[src/rtl/mem_arbiter_pkg.sv]
// Shared types for the L1 <-> memory port arbiter.
//   Data / DataWAddr : 32-bit data word and 30-bit word address.
//   MEM_LINE_WORDS   : cache-line length in words, shared by caches and arbiter.
//   MemOwner         : requester currently owning the memory port.
//   MemArbState      : arbiter sequencer state.
package mem_arbiter_pkg;

  typedef logic [31:0] Data;
  typedef logic [29:0] DataWAddr;

  localparam int unsigned MEM_LINE_WORDS = 4;

  typedef enum logic {
    INST = 1'b0,
    DATA = 1'b1
  } MemOwner;

  typedef enum logic {
    IDLE = 1'b0,
    XFER = 1'b1
  } MemArbState;

endpackage

[src/rtl/mem_arb_rr.sv]
// Two-input round-robin picker.
//   i_clock, i_reset   : clock, asynchronous active-low reset
//   i_en               : a pick made while enabled updates the last-granted pointer
//   i_inst_req         : instruction-side request
//   i_data_req         : data-side request
//   o_valid            : at least one request pending
//   o_owner            : side picked this cycle (combinational)
module mem_arb_rr
  import mem_arbiter_pkg::*;
(
  input  logic    i_clock,
  input  logic    i_reset,
  input  logic    i_en,
  input  logic    i_inst_req,
  input  logic    i_data_req,
  output logic    o_valid,
  output MemOwner o_owner
);

  MemOwner r_lg;

  // On a conflict the side that did not win last time goes first; reset
  // value INST means data wins the first conflict.
  always_comb begin
    o_valid = i_inst_req | i_data_req;
    if (i_inst_req && i_data_req) begin
      o_owner = (r_lg == INST) ? DATA : INST;
    end else begin
      o_owner = i_data_req ? DATA : INST;
    end
  end

  always_ff @(posedge i_clock or negedge i_reset) begin
    if (!i_reset) begin
      r_lg <= INST;
    end else if (i_en && o_valid) begin
      r_lg <= o_owner;
    end
  end

endmodule

[src/rtl/mem_arbiter.sv]
// Arbiter and burst sequencer for the single memory port behind the L1s.
// Grants instruction / data requesters round-robin, then runs the grant as
// one word or a LINE_WORDS-beat critical-word-first burst wrapping inside
// the line. Read data, write-beat acceptance and completion are returned
// to the owning requester.
//   i_clock, i_reset          : clock, asynchronous active-low reset
//   i_inst_*                  : instruction requester (read only)
//   o_inst_*                  : grant, read data/valid, done pulse
//   i_data_*                  : data requester (read or write)
//   o_data_*                  : grant, read data/valid, done, write-beat accept
//   o_mem_* / i_mem_*         : memory port
//   o_busy                    : a transfer is in progress
module mem_arbiter
  import mem_arbiter_pkg::*;
#(
  parameter int unsigned LINE_WORDS = MEM_LINE_WORDS
) (
  input  logic        i_clock,
  input  logic        i_reset,

  input  logic        i_inst_req,
  input  logic        i_inst_burst,
  input  logic [29:0] i_inst_addr,
  output logic        o_inst_gnt,
  output logic        o_inst_rvalid,
  output logic [31:0] o_inst_rdata,
  output logic        o_inst_done,

  input  logic        i_data_req,
  input  logic        i_data_burst,
  input  logic [29:0] i_data_addr,
  input  logic        i_data_we,
  input  logic [31:0] i_data_wdata,
  output logic        o_data_gnt,
  output logic        o_data_rvalid,
  output logic [31:0] o_data_rdata,
  output logic        o_data_done,
  output logic        o_data_wnext,

  output logic [29:0] o_mem_addr,
  output logic        o_mem_we,
  output logic        o_mem_re,
  output logic [31:0] o_mem_wdata,
  input  logic [31:0] i_mem_rdata,
  input  logic        i_mem_ready,

  output logic        o_busy
);

  localparam int unsigned AW   = $bits(DataWAddr);
  localparam int unsigned IDXW = $clog2(LINE_WORDS);
  localparam logic [IDXW-1:0] LAST_CNT = IDXW'(LINE_WORDS - 1);

  MemArbState         r_state;
  MemOwner            r_owner;
  logic [AW-IDXW-1:0] r_line;
  logic [IDXW-1:0]    r_idx;
  logic [IDXW-1:0]    r_cnt;
  logic               r_we;
  logic               r_burst;
  logic               r_inst_gnt;
  logic               r_data_gnt;
  logic               r_mem_we;
  logic               r_mem_re;

  logic               w_pick_valid;
  MemOwner            w_pick;
  logic [AW-1:0]      w_req_addr;
  logic               w_req_we;
  logic               w_req_burst;
  logic               w_beat;
  logic               w_last;
  logic               w_xfer;

  assign w_xfer = (r_state == XFER);

  mem_arb_rr u_rr (
    .i_clock    (i_clock),
    .i_reset    (i_reset),
    .i_en       (!w_xfer),
    .i_inst_req (i_inst_req),
    .i_data_req (i_data_req),
    .o_valid    (w_pick_valid),
    .o_owner    (w_pick)
  );

  // Instruction side never writes.
  always_comb begin
    w_req_addr  = (w_pick == DATA) ? i_data_addr  : i_inst_addr;
    w_req_burst = (w_pick == DATA) ? i_data_burst : i_inst_burst;
    w_req_we    = (w_pick == DATA) && i_data_we;
  end

  assign w_beat = w_xfer && i_mem_ready;
  assign w_last = !r_burst || (r_cnt == LAST_CNT);

  always_ff @(posedge i_clock or negedge i_reset) begin
    if (!i_reset) begin
      r_state    <= IDLE;
      r_owner    <= INST;
      r_line     <= '0;
      r_idx      <= '0;
      r_cnt      <= '0;
      r_we       <= 1'b0;
      r_burst    <= 1'b0;
      r_inst_gnt <= 1'b0;
      r_data_gnt <= 1'b0;
      r_mem_we   <= 1'b0;
      r_mem_re   <= 1'b0;
    end else begin
      case (r_state)
        IDLE: begin
          if (w_pick_valid) begin
            r_state    <= XFER;
            r_owner    <= w_pick;
            r_line     <= w_req_addr[AW-1:IDXW];
            r_idx      <= w_req_addr[IDXW-1:0];
            r_cnt      <= '0;
            r_we       <= w_req_we;
            r_burst    <= w_req_burst;
            r_inst_gnt <= (w_pick == INST);
            r_data_gnt <= (w_pick == DATA);
            r_mem_we   <= w_req_we;
            r_mem_re   <= !w_req_we;
          end
        end
        XFER: begin
          if (i_mem_ready) begin
            // idx is exactly IDXW bits wide, so the increment wraps in the line.
            r_idx <= r_idx + IDXW'(1);
            r_cnt <= r_cnt + IDXW'(1);
            if (w_last) begin
              r_state    <= IDLE;
              r_inst_gnt <= 1'b0;
              r_data_gnt <= 1'b0;
              r_mem_we   <= 1'b0;
              r_mem_re   <= 1'b0;
            end
          end
        end
        default: r_state <= IDLE;
      endcase
    end
  end

  // Port-facing outputs are gated by the registered state so that every
  // output is zero while reset is held, including the pass-through paths.
  always_comb begin
    o_busy        = w_xfer;
    o_inst_gnt    = r_inst_gnt;
    o_data_gnt    = r_data_gnt;
    o_mem_we      = r_mem_we;
    o_mem_re      = r_mem_re;
    o_mem_addr    = w_xfer ? {r_line, r_idx} : '0;
    o_mem_wdata   = r_mem_we ? i_data_wdata : '0;

    o_inst_rvalid = w_beat && (r_owner == INST) && !r_we;
    o_data_rvalid = w_beat && (r_owner == DATA) && !r_we;
    o_inst_rdata  = o_inst_rvalid ? i_mem_rdata : '0;
    o_data_rdata  = o_data_rvalid ? i_mem_rdata : '0;
    o_data_wnext  = w_beat && r_we;

    o_inst_done   = w_beat && w_last && (r_owner == INST);
    o_data_done   = w_beat && w_last && (r_owner == DATA);
  end

endmodule

[config.mk]
export PLATFORM = ihp-sg13g2
export DESIGN_NAME = mem_arbiter
export DESIGN_NICKNAME = d
export VERILOG_FILES = /design/src/rtl/mem_arbiter_pkg.sv /design/src/rtl/mem_arb_rr.sv /design/src/rtl/mem_arbiter.sv
export SDC_FILE = /design/constraint.sdc
export NUM_CORES = 1
export LEC_CHECK = 0
export BUFFER_PORTS_ARGS = -buffer_cell sg13g2_buf_2
export CAP_MARGIN = 20
export CELL_PAD_IN_SITES_DETAIL_PLACEMENT = 0
export CELL_PAD_IN_SITES_GLOBAL_PLACEMENT = 2
export CORE_ASPECT_RATIO = 1.25
export CORE_MARGIN = 25
export CORE_UTILIZATION = 25
export DETAILED_ROUTE_END_ITERATION = 12
export PLACE_DENSITY_LB_ADDON = 0.1
export SLEW_MARGIN = 10
export SYNTH_ARGS = -nofsm -noshare
export SYNTH_HDL_FRONTEND = slang
export SYNTH_SLANG_ARGS = --single-unit
[constraint.sdc]
create_clock -name i_clock -period 2.35 [get_ports i_clock]
set_clock_uncertainty 0.2 [all_clocks]
set_input_delay 0.47 -clock i_clock [delete_from_list [all_inputs] [get_ports i_clock]]
set_output_delay 0.47 -clock i_clock [all_outputs]
set_load 0.05 [all_outputs]
==> reports/metrics.cfg, run 1 <==
[timing]
rsz0062_at_grt = false
drv_fanout = 0
fin_crit_ns = 2.052
fin_crit_sh_pct = 87.34
hold_viol = 0
report.final.setup_viol = 0
slew_violations = 0
worst_pin_slew_ns = 0.2884
max_slew_margin_pct = 88.50
max_freq_ghz = 0.4872
fin_tns_setup_ns = 0

[detailed_routing]
viasPerCell = 4.855
num_vias = 2845
wl_per_cell_um = 31.82
drt_wl_total_um = 18650
dr.first_iter.drc_count = 99
ant_nets = 0
drcViolationCount = 0
firstDrtPassIters = 4

[floorplanning]
io-pin-count = 268
dieArea_um2 = 37190
start_util_pct = 25.89
core_um2 = 19640
die_w_um = 177.6
nWellTaps = 0
rows = 41
dieHeight_um = 209.4

[clock_tree]
hold_buffers = 0
cts-root-buf = buf_8
cts_tree = built
cts_resized = 0
clock-sinks = 40
cts_htree_levels = 3
clk_latency_ns = 0.17
path_clk_slew_ns = 0.03
cts_buffers = 9
clockBufferDepth = 2
cts_setup_buffers = 0

[yosys]
synth_cells = 299
synth_area_leaders = dfrbpq_1, and2_1, mux2_1
yosys_warnings = 1
syn_avg_cell_area_um2 = 17.00
yosysTopAreaCell = dfrbpq_1
synth_cell_types = 20
synth_top_area_share_pct = 38.54
netlist_top_cells_count = and2_1, mux2_1, dfrbpq_1
syn_area_um2 = 5084
syn_nets = 431
yosysMostFrequentCell = and2_1
ys.flop_type = dfrbpq_1
synth-seq-cells = 40
ys_seq_area_share_pct = 38.54

[grt]
grt_pass1_wl_um = 25760
grt_max_degree = 9
grt_overflow = 0
grt_pass1_vias = 3118
grt_use_total_pct = 6.461
antenna_found_initial = 0

[worst_setup_path]
start_kind = input pin
critPathKind = input pin to output port
reg2reg_depth = 5
worstReg2RegEnd = r_line[26]
rrSetupSlack_ns = 0.87
critPathLaunch = i_mem_ready
worstPathRequired_ns = 1.68
endpoint_kind = output port
cp.arrival_ns = 1.38
crit_fanout = 8
regToRegStartpoint = o_busy

[status]
status = finished, final reports clean

[cells_and_area]
num-nets-final = 720
diodes = 0
utilization_pct = 38.51
layout-drive-gt1-share_pct = 48.98
syn2layout_area_growth_pct = 48.75

[min_path]
min-delay-path-class = flip-flop to flip-flop
hold_depth = 2
whs_endpoint = o_inst_gnt
hold_path_startpoint = o_inst_gnt

[power]
clock_power_share_pct = 9.7
internal-power_w = 0.002659
peakVddDrop_v = 0.004811
p_sw_w = 0.002064
swShare_pct = 43.70
p_seq_share_pct = 32.1
p_leak_nw = 803.1
power_density_nw_per_um2 = 624.7
pwr-share-comb_pct = 58.2

[job]
maxCapViolCount = 0

[placement]
hpwl_um = 16460
gp_congestion = 0.6493
numPortBuffers = 267

[critical path, stage by stage]
cell	delay (ns)
buf_2	0.08
nand2_2	0.10
nor3_2	0.25
buf_1	0.21
and2_1	0.12
buf_2	0.15
[power by group through the flow]
stage / combinational (W) / sequential [W] / clock, W
after floorplan: 0.00204 / 0.00153 / 0
after global placement: 0.00279 / 0.00153 / 0
after detailed placement: 0.00279 / 0.00153 / 0
after CTS: 0.00279 / 0.00153 / 0.000468
after global routing: 0.00292 / 0.00156 / 0.000495
final: 0.00275 / 0.00152 / 0.000456
[layout make-up]
| cell class | instances | area, um2 |
|---|---|---|
| inverter | 6 | 32.66 |
| timing repair buffer | 300 | 2684 |
| multi-input combinational | 231 | 2674 |
| fill | 1290 | 12080 |
| clock buffer | 9 | 212.3 |
| sequential | 40 | 1960 |
[kinds of logic (layout without fill, tap and decap cells)]
group	after synthesis	after routing	share of synthesized area, %
DFF	40	40	38.54
buffers and inverters	28	315	8.851
muxes	61	61	21.77
AOI/OAI and AO/OA	14	14	2.641
and+or+nand+nor	156	156	28.19
[how the worst max path moves through the flow]
stage / endpoint / slack, ns / depth (start not counted)
2_1_floorplan: o_data_rdata[10] / 0.53 / 4
3_3_place_gp: o_inst_rdata[4] / 0.32 / 6
5_1_grt: o_inst_rdata[3] / 0.20 / 6
6_report: o_inst_rdata[3] / 0.30 / 6
3_5_place_dp: o_inst_rdata[18] / 0.29 / 6
4_1_cts: o_inst_rdata[18] / 0.28 / 6
[sequential cells by signal (all words and copies together) (netlist names)]
register / flops
o_busy: 1
o_data_gnt: 1
o_inst_gnt: 1
o_mem_re: 1
o_mem_we: 1
r_burst: 1
r_cnt: 2
r_idx: 2
r_line: 28
r_owner: 1
r_we: 1
[cells in the final DEF (no fill, tap or decap), drive strengths merged]
master and count:
buf 309, and2 129, mux2 61, dfrbpq 40
o21ai 7, inv 6, nor2 6, nand2 6
a21oi 5, nor2b 4, nand3 4, nor3 3
a21o 2, and3 2, or2 1, nand3b 1
[per-stage QoR]
step                instance area (um2)  setup WS [ns]  total power [W]  hold slack, ns  std cells
floorplan                          5084         0.5290         0.003577         0.08400        299
finish                             7562         0.2976         0.004724          0.1027        586
detailed placement                 7350         0.2873         0.004318          0.1001        577
global route                       7562         0.2007         0.004976          0.1260        586
global placement                   7350         0.3221         0.004315         0.09700        577
CTS                                7562         0.2838         0.004785          0.1090        586
[per-layer routing]
| layer | up-vias | part of all wire (%) | global-route usage (%) | wire [um] |
|---|---|---|---|---|
| Metal2 | 1263 | 48 | 14.09 | 8911 |
| Metal3 | 7 | 52 | 11.90 | 9685 |
| Metal5 | - | 0 | 0 | 0 |
| Metal4 | 0 | 0.27 | 0 | 50 |
| Metal1 | 1575 | - | - | - |
(Power assumes the default switching activity.)
==> inputs of run 2 (changes only) <==
- CORE_ASPECT_RATIO: 1.25 -> 0.75
- CORE_UTILIZATION: 25 -> 23
- clock period: 2.35 -> 1.9 ns (I/O delays scaled with it)
==> reports/metrics.cfg, run 2 (synthesis results as in run 1) <==
[status]
status = finished, final reports clean

[worst_setup_path]
endpoint_kind = output port
worstPathRequired_ns = 1.32
cp.arrival_ns = 1.22
crit_family = buffers and inverters
crit_buf_inv = 4
cp_common_cell = buf_2
critPathKind = input pin to output port
reg2reg_depth = 6
crit_chain = buf_2 > nand2_2 > nor3_2 > buf_8 > buf_1 > and2_1 > buf_2
regToRegStartpoint = o_busy
rrSetupSlack_ns = 0.49
cpPeakStageDelay_ns = 0.15
crit_fanout = 8
start_kind = input pin
critPathLaunch = i_mem_ready
slowest_stage = buf_1
worstReg2RegEnd = r_line[19]

[cells_and_area]
largest_reg_flops = 28
stdcell_count = 597
diodes = 0
reg_top3 = r_line (28), r_cnt (2), r_idx (2)
num-nets-final = 731
mostFrequentLayoutCells = buf_2, and2_1, mux2_1, dfrbpq_1, buf_1
layout_commonest_cell = buf_2
final_area_um2 = 7708
syn2layout_area_growth_pct = 51.61
top_register = r_line
layout-drive-gt1-share_pct = 49.25

[timing]
drv_fanout = 0
report.final.setup_viol = 0
max_freq_ghz = 0.5546
fin_crit_sh_pct = 94.90
fin_crit_ns = 1.803
worst_pin_slew_ns = 0.2590
max_slew_margin_pct = 89.67
whs_ns = 0.1044
hold_viol = 0
fin_tns_setup_ns = 0
slew_violations = 0
rsz0062_at_grt = false

[detailed_routing]
dr.first_iter.drc_count = 101
firstDrtPassIters = 4
drcViolationCount = 0
viasPerCell = 4.822
wl_per_cell_um = 33.25
drt_wl_total_um = 19850
num_vias = 2879
ant_nets = 0

[clock_tree]
clock-sinks = 40
cts_buffers = 9
cts-root-buf = buf_8
clockBufferDepth = 2
hold_buffers = 0
cts_htree_levels = 3
path_clk_slew_ns = 0.03
cts_tree = built
clk_latency_ns = 0.17

[power]
p_leak_nw = 894.7
peakVddDrop_v = 0.008794
power_density_nw_per_um2 = 769.7
power_w = 0.005932

[floorplanning]
core_um2 = 21320
io-pin-count = 268
die_w_um = 221.7
start_util_pct = 23.85
dieArea_um2 = 39630
nWellTaps = 0
dieHeight_um = 178.8
rows = 33

[job]
maxCapViolCount = 0

[grt]
antenna_found_initial = 0
grt_max_degree = 9
grt_pass1_vias = 3230
grt_pass1_wl_um = 27190
grt_use_total_pct = 6.527
grt_overflow = 0

[placement]
hpwl_um = 17660
dpl-instance-area_um2 = 7446
numPortBuffers = 267
dpl.cell_count = 586
gp_congestion = 0.5985

[min_path]
min-delay-path-class = flip-flop to flip-flop
hold_path_startpoint = o_inst_gnt
whs_endpoint = o_inst_gnt
hold_depth = 2

-- run 2: cell count changes in the layout (fill, tap and decap cells not counted), sizes merged --
cell | previous run | this run
buf | 309 | 320
-- run 2: worst max path at each step --
stage / to / slack, ns / cells past startpoint
global route: o_mem_addr[15] / 0.02 / 5
finish: o_data_rdata[12] / 0.1 / 7
global placement: o_inst_rdata[19] / 0.06 / 6
CTS: o_inst_rdata[13] / 0.01 / 6
detailed placement: o_inst_rdata[13] / 0.02 / 6
floorplan: o_data_rdata[10] / 0.22 / 4
-- run 2: area by class of cell --
| class | instances | area, um2 |
|---|---|---|
| clock buffers | 9 | 212.3 |
| fillers | 1446 | 13610 |
| inverters | 6 | 32.66 |
| multi-input cells | 231 | 2674 |
| flip-flops and latches | 40 | 1960 |
| repair buffers | 311 | 2829 |
-- run 2: per-stage QoR --
step,utilization [%],setup slack (ns)
6_report,36.16,0.09696
5_1_grt,36.16,0.01778
4_1_cts,35.93,0.01265
3_5_place_dp,34.93,0.01569
3_3_place_gp,34.93,0.05597
2_1_floorplan,-,0.2163
-- run 2: worst min-delay path: cells and delay by family, from the launching register on --
| family | cells | cell delay [ns] |
|---|---|---|
| buffers and inverters | 1 | 0.03 |
| AO/OA/AOI/OAI | 1 | 0.06 |
| flip-flops | 1 | 0.17 |
-- run 2: where the power goes --
group          switching [W]  total, W  internal (W)
clock               0.000221  0.000569      0.000347
sequential          0.000140   0.00186       0.00172
combinational        0.00222   0.00351       0.00128
-- run 2: per-layer routing --
layer | routed length (um) | global-route usage, % | share of wire [%]
Metal4 | 16 | 0 | 0.081
Metal5 | 0 | 0 | 0
Metal3 | 8368 | 10.07 | 42
Metal2 | 11470 | 16.81 | 58
-- run 2: timing repair --
item	4_1_cts	5_1_grt
gates resized for setup	0	1
setup endpoints to repair	0	35
setup buffers	0	2
==> inputs of run 3 (changes only) <==
- CORE_UTILIZATION: 23 -> 21
- SYNTH_HIERARCHICAL: unset -> 1
==> reports/metrics.cfg, run 3 <==
[status]
status = finished, final reports clean

[placement]
hpwl_um = 18610
gp_congestion = 0.5890
numPortBuffers = 267
dpl-instance-area_um2 = 7521

[yosys]
syn_avg_cell_area_um2 = 13.69
synth_cell_types = 19
ys_seq_area_share_pct = 40.20
synth-seq-cells = 41
syn_area_um2 = 4997
synth_cells = 365
synth_area_leaders = dfrbpq_1, and2_1, o21ai_1
yosysTopAreaCell = dfrbpq_1
syn_nets = 497
synth_top_area_share_pct = 40.20
yosys_warnings = 4
yosysMostFrequentCell = and2_1
netlist_top_cells_count = and2_1, dfrbpq_1, nand2_1
ys.flop_type = dfrbpq_1

[power]
peakVddDrop_v = 0.009597
power_density_nw_per_um2 = 668.3
p_leak_nw = 979.6

[clock_tree]
cts_setup_buffers = 0
clk_latency_ns = 0.17
hold_buffers = 0
cts_tree = built
cts_resized = 0
clockBufferDepth = 2
cts_htree_levels = 3
clock-sinks = 41
cts-root-buf = buf_8
cts_buffers = 9
path_clk_slew_ns = 0.03

[worst_setup_path]
crit_chain = buf_2 > nand2_2 > nor3_2 > buf_2 > buf_1 > and2_1 > buf_2
crit_fanout = 7
crit_family = buffers and inverters
endpoint_kind = output port
start_kind = input pin
cp_common_cell = buf_2
slowest_stage = buf_2
worstPathRequired_ns = 1.32
cpPeakStageDelay_ns = 0.15
cp.arrival_ns = 1.20
critPathKind = input pin to output port
crit_buf_inv = 4

[floorplanning]
core_um2 = 22830
nWellTaps = 0
io-pin-count = 268
start_util_pct = 21.89
rows = 34
dieArea_um2 = 41880
die_w_um = 228.1
dieHeight_um = 183.6

[timing]
report.final.setup_viol = 0
max_freq_ghz = 0.5609
rsz0062_at_grt = false
drv_fanout = 0
fin_crit_ns = 1.783
worst_pin_slew_ns = 0.2298
fin_tns_setup_ns = 0
hold_viol = 0
slew_violations = 0
max_slew_margin_pct = 90.84
fin_crit_sh_pct = 93.84

[detailed_routing]
drcViolationCount = 0
drt_wl_total_um = 20790
wl_metal3_um = 8816
viasPerCell = 4.945
num_vias = 3333
ant_nets = 0
dr.first_iter.drc_count = 143
drt-metal2-wl_um = 11930
firstDrtPassIters = 4
wl_metal4_um = 43
wl_per_cell_um = 30.85

[cells_and_area]
mostFrequentLayoutCells = buf_2, and2_1, buf_1, nand2_1, dfrbpq_1
largest_reg_flops = 28
layout-drive-gt1-share_pct = 42.73
final_area_um2 = 7777
syn2layout_area_growth_pct = 55.63
top_register = r_line
diodes = 0
num-nets-final = 801
layout_commonest_cell = buf_2
reg_top3 = r_line (28), r_cnt (2), r_idx (2)

[grt]
grt_pass1_vias = 3538
grt_use_total_pct = 6.386
grt_overflow = 0
grt_max_degree = 9
antenna_found_initial = 0
grt_pass1_wl_um = 28830

[job]
maxCapViolCount = 0

[min_path]
min-delay-path-class = flip-flop to flip-flop

==> run 3: worst paths after layout <==
check                             from                to  slack, ns  cells past startpoint
min                         r_line[24]        r_line[24]       0.08                      2
max                        i_mem_ready  o_inst_rdata[29]       0.12                      7
max in group asynchronous      i_reset        r_line[24]       0.82                      3
min in group asynchronous      i_reset        r_line[16]       0.24                      1
max reg2reg                  u_rr/r_lg        r_line[12]       0.65                      7
min reg2reg                 r_line[24]        r_line[24]       0.08                      2
==> run 3: stage by stage <==
stage | utilization (%) | cells | setup WS, ns | power [W] | hold WS [ns]
final | 34.07 | 674 | 0.1171 | 0.005197 | 0.07805
after global routing | 34.07 | 674 | 0.01528 | 0.005515 | 0.09396
after CTS | 34.05 | 674 | 0.03472 | 0.005271 | 0.08336
after detailed placement | 32.95 | 658 | 0.07477 | 0.004652 | 0.07545
after global placement | 32.95 | 658 | 0.1193 | 0.004655 | 0.07005
after floorplan | - | 365 | 0.1901 | 0.003773 | 0.06136
==> run 3: cell families after synthesis <==
| family | after synthesis | share of synthesized area [%] |
|---|---|---|
| AO/OA/AOI/OAI | 72 | 13.07 |
| buffers and inverters | 33 | 6.972 |
| AND/OR/NAND/NOR | 211 | 37.15 |
| flip-flops | 41 | 40.20 |
| multiplexers | 4 | 1.452 |
| XOR/XNOR | 4 | 1.162 |
==> run 3: where the power goes <==
part	internal (W)	switching [W]
Sequential	0.00171	0.000148
Clock	0.000359	0.000245
Combinational	0.000867	0.00187
==> run 3: cell type report <==
| class | count | area, um2 |
|---|---|---|
| clock buffers | 9 | 212.3 |
| multi-input cells | 291 | 2640 |
| flip-flops and latches | 41 | 2010 |
| repair buffers | 321 | 2849 |
| clock inverters | 7 | 38.10 |
| fillers | 1590 | 15050 |
| inverters | 5 | 27.22 |
==> run 3: layer usage <==
| metal | share of wire [%] | track usage [%] | vias to the layer above |
|---|---|---|---|
| Metal5 | 0 | 0 | - |
| Metal4 | 0.21 | 0 | 0 |
| Metal1 | - | - | 1808 |
| Metal2 | 57 | 16.14 | 1517 |
| Metal3 | 42 | 10.04 | 8 |
==> run 3: worst min-delay path, stage by stage, from the launching register on <==
cell and delay (ns):
dfrbpq_1 0.17, nand2_1 0.03, o21ai_1 0.04
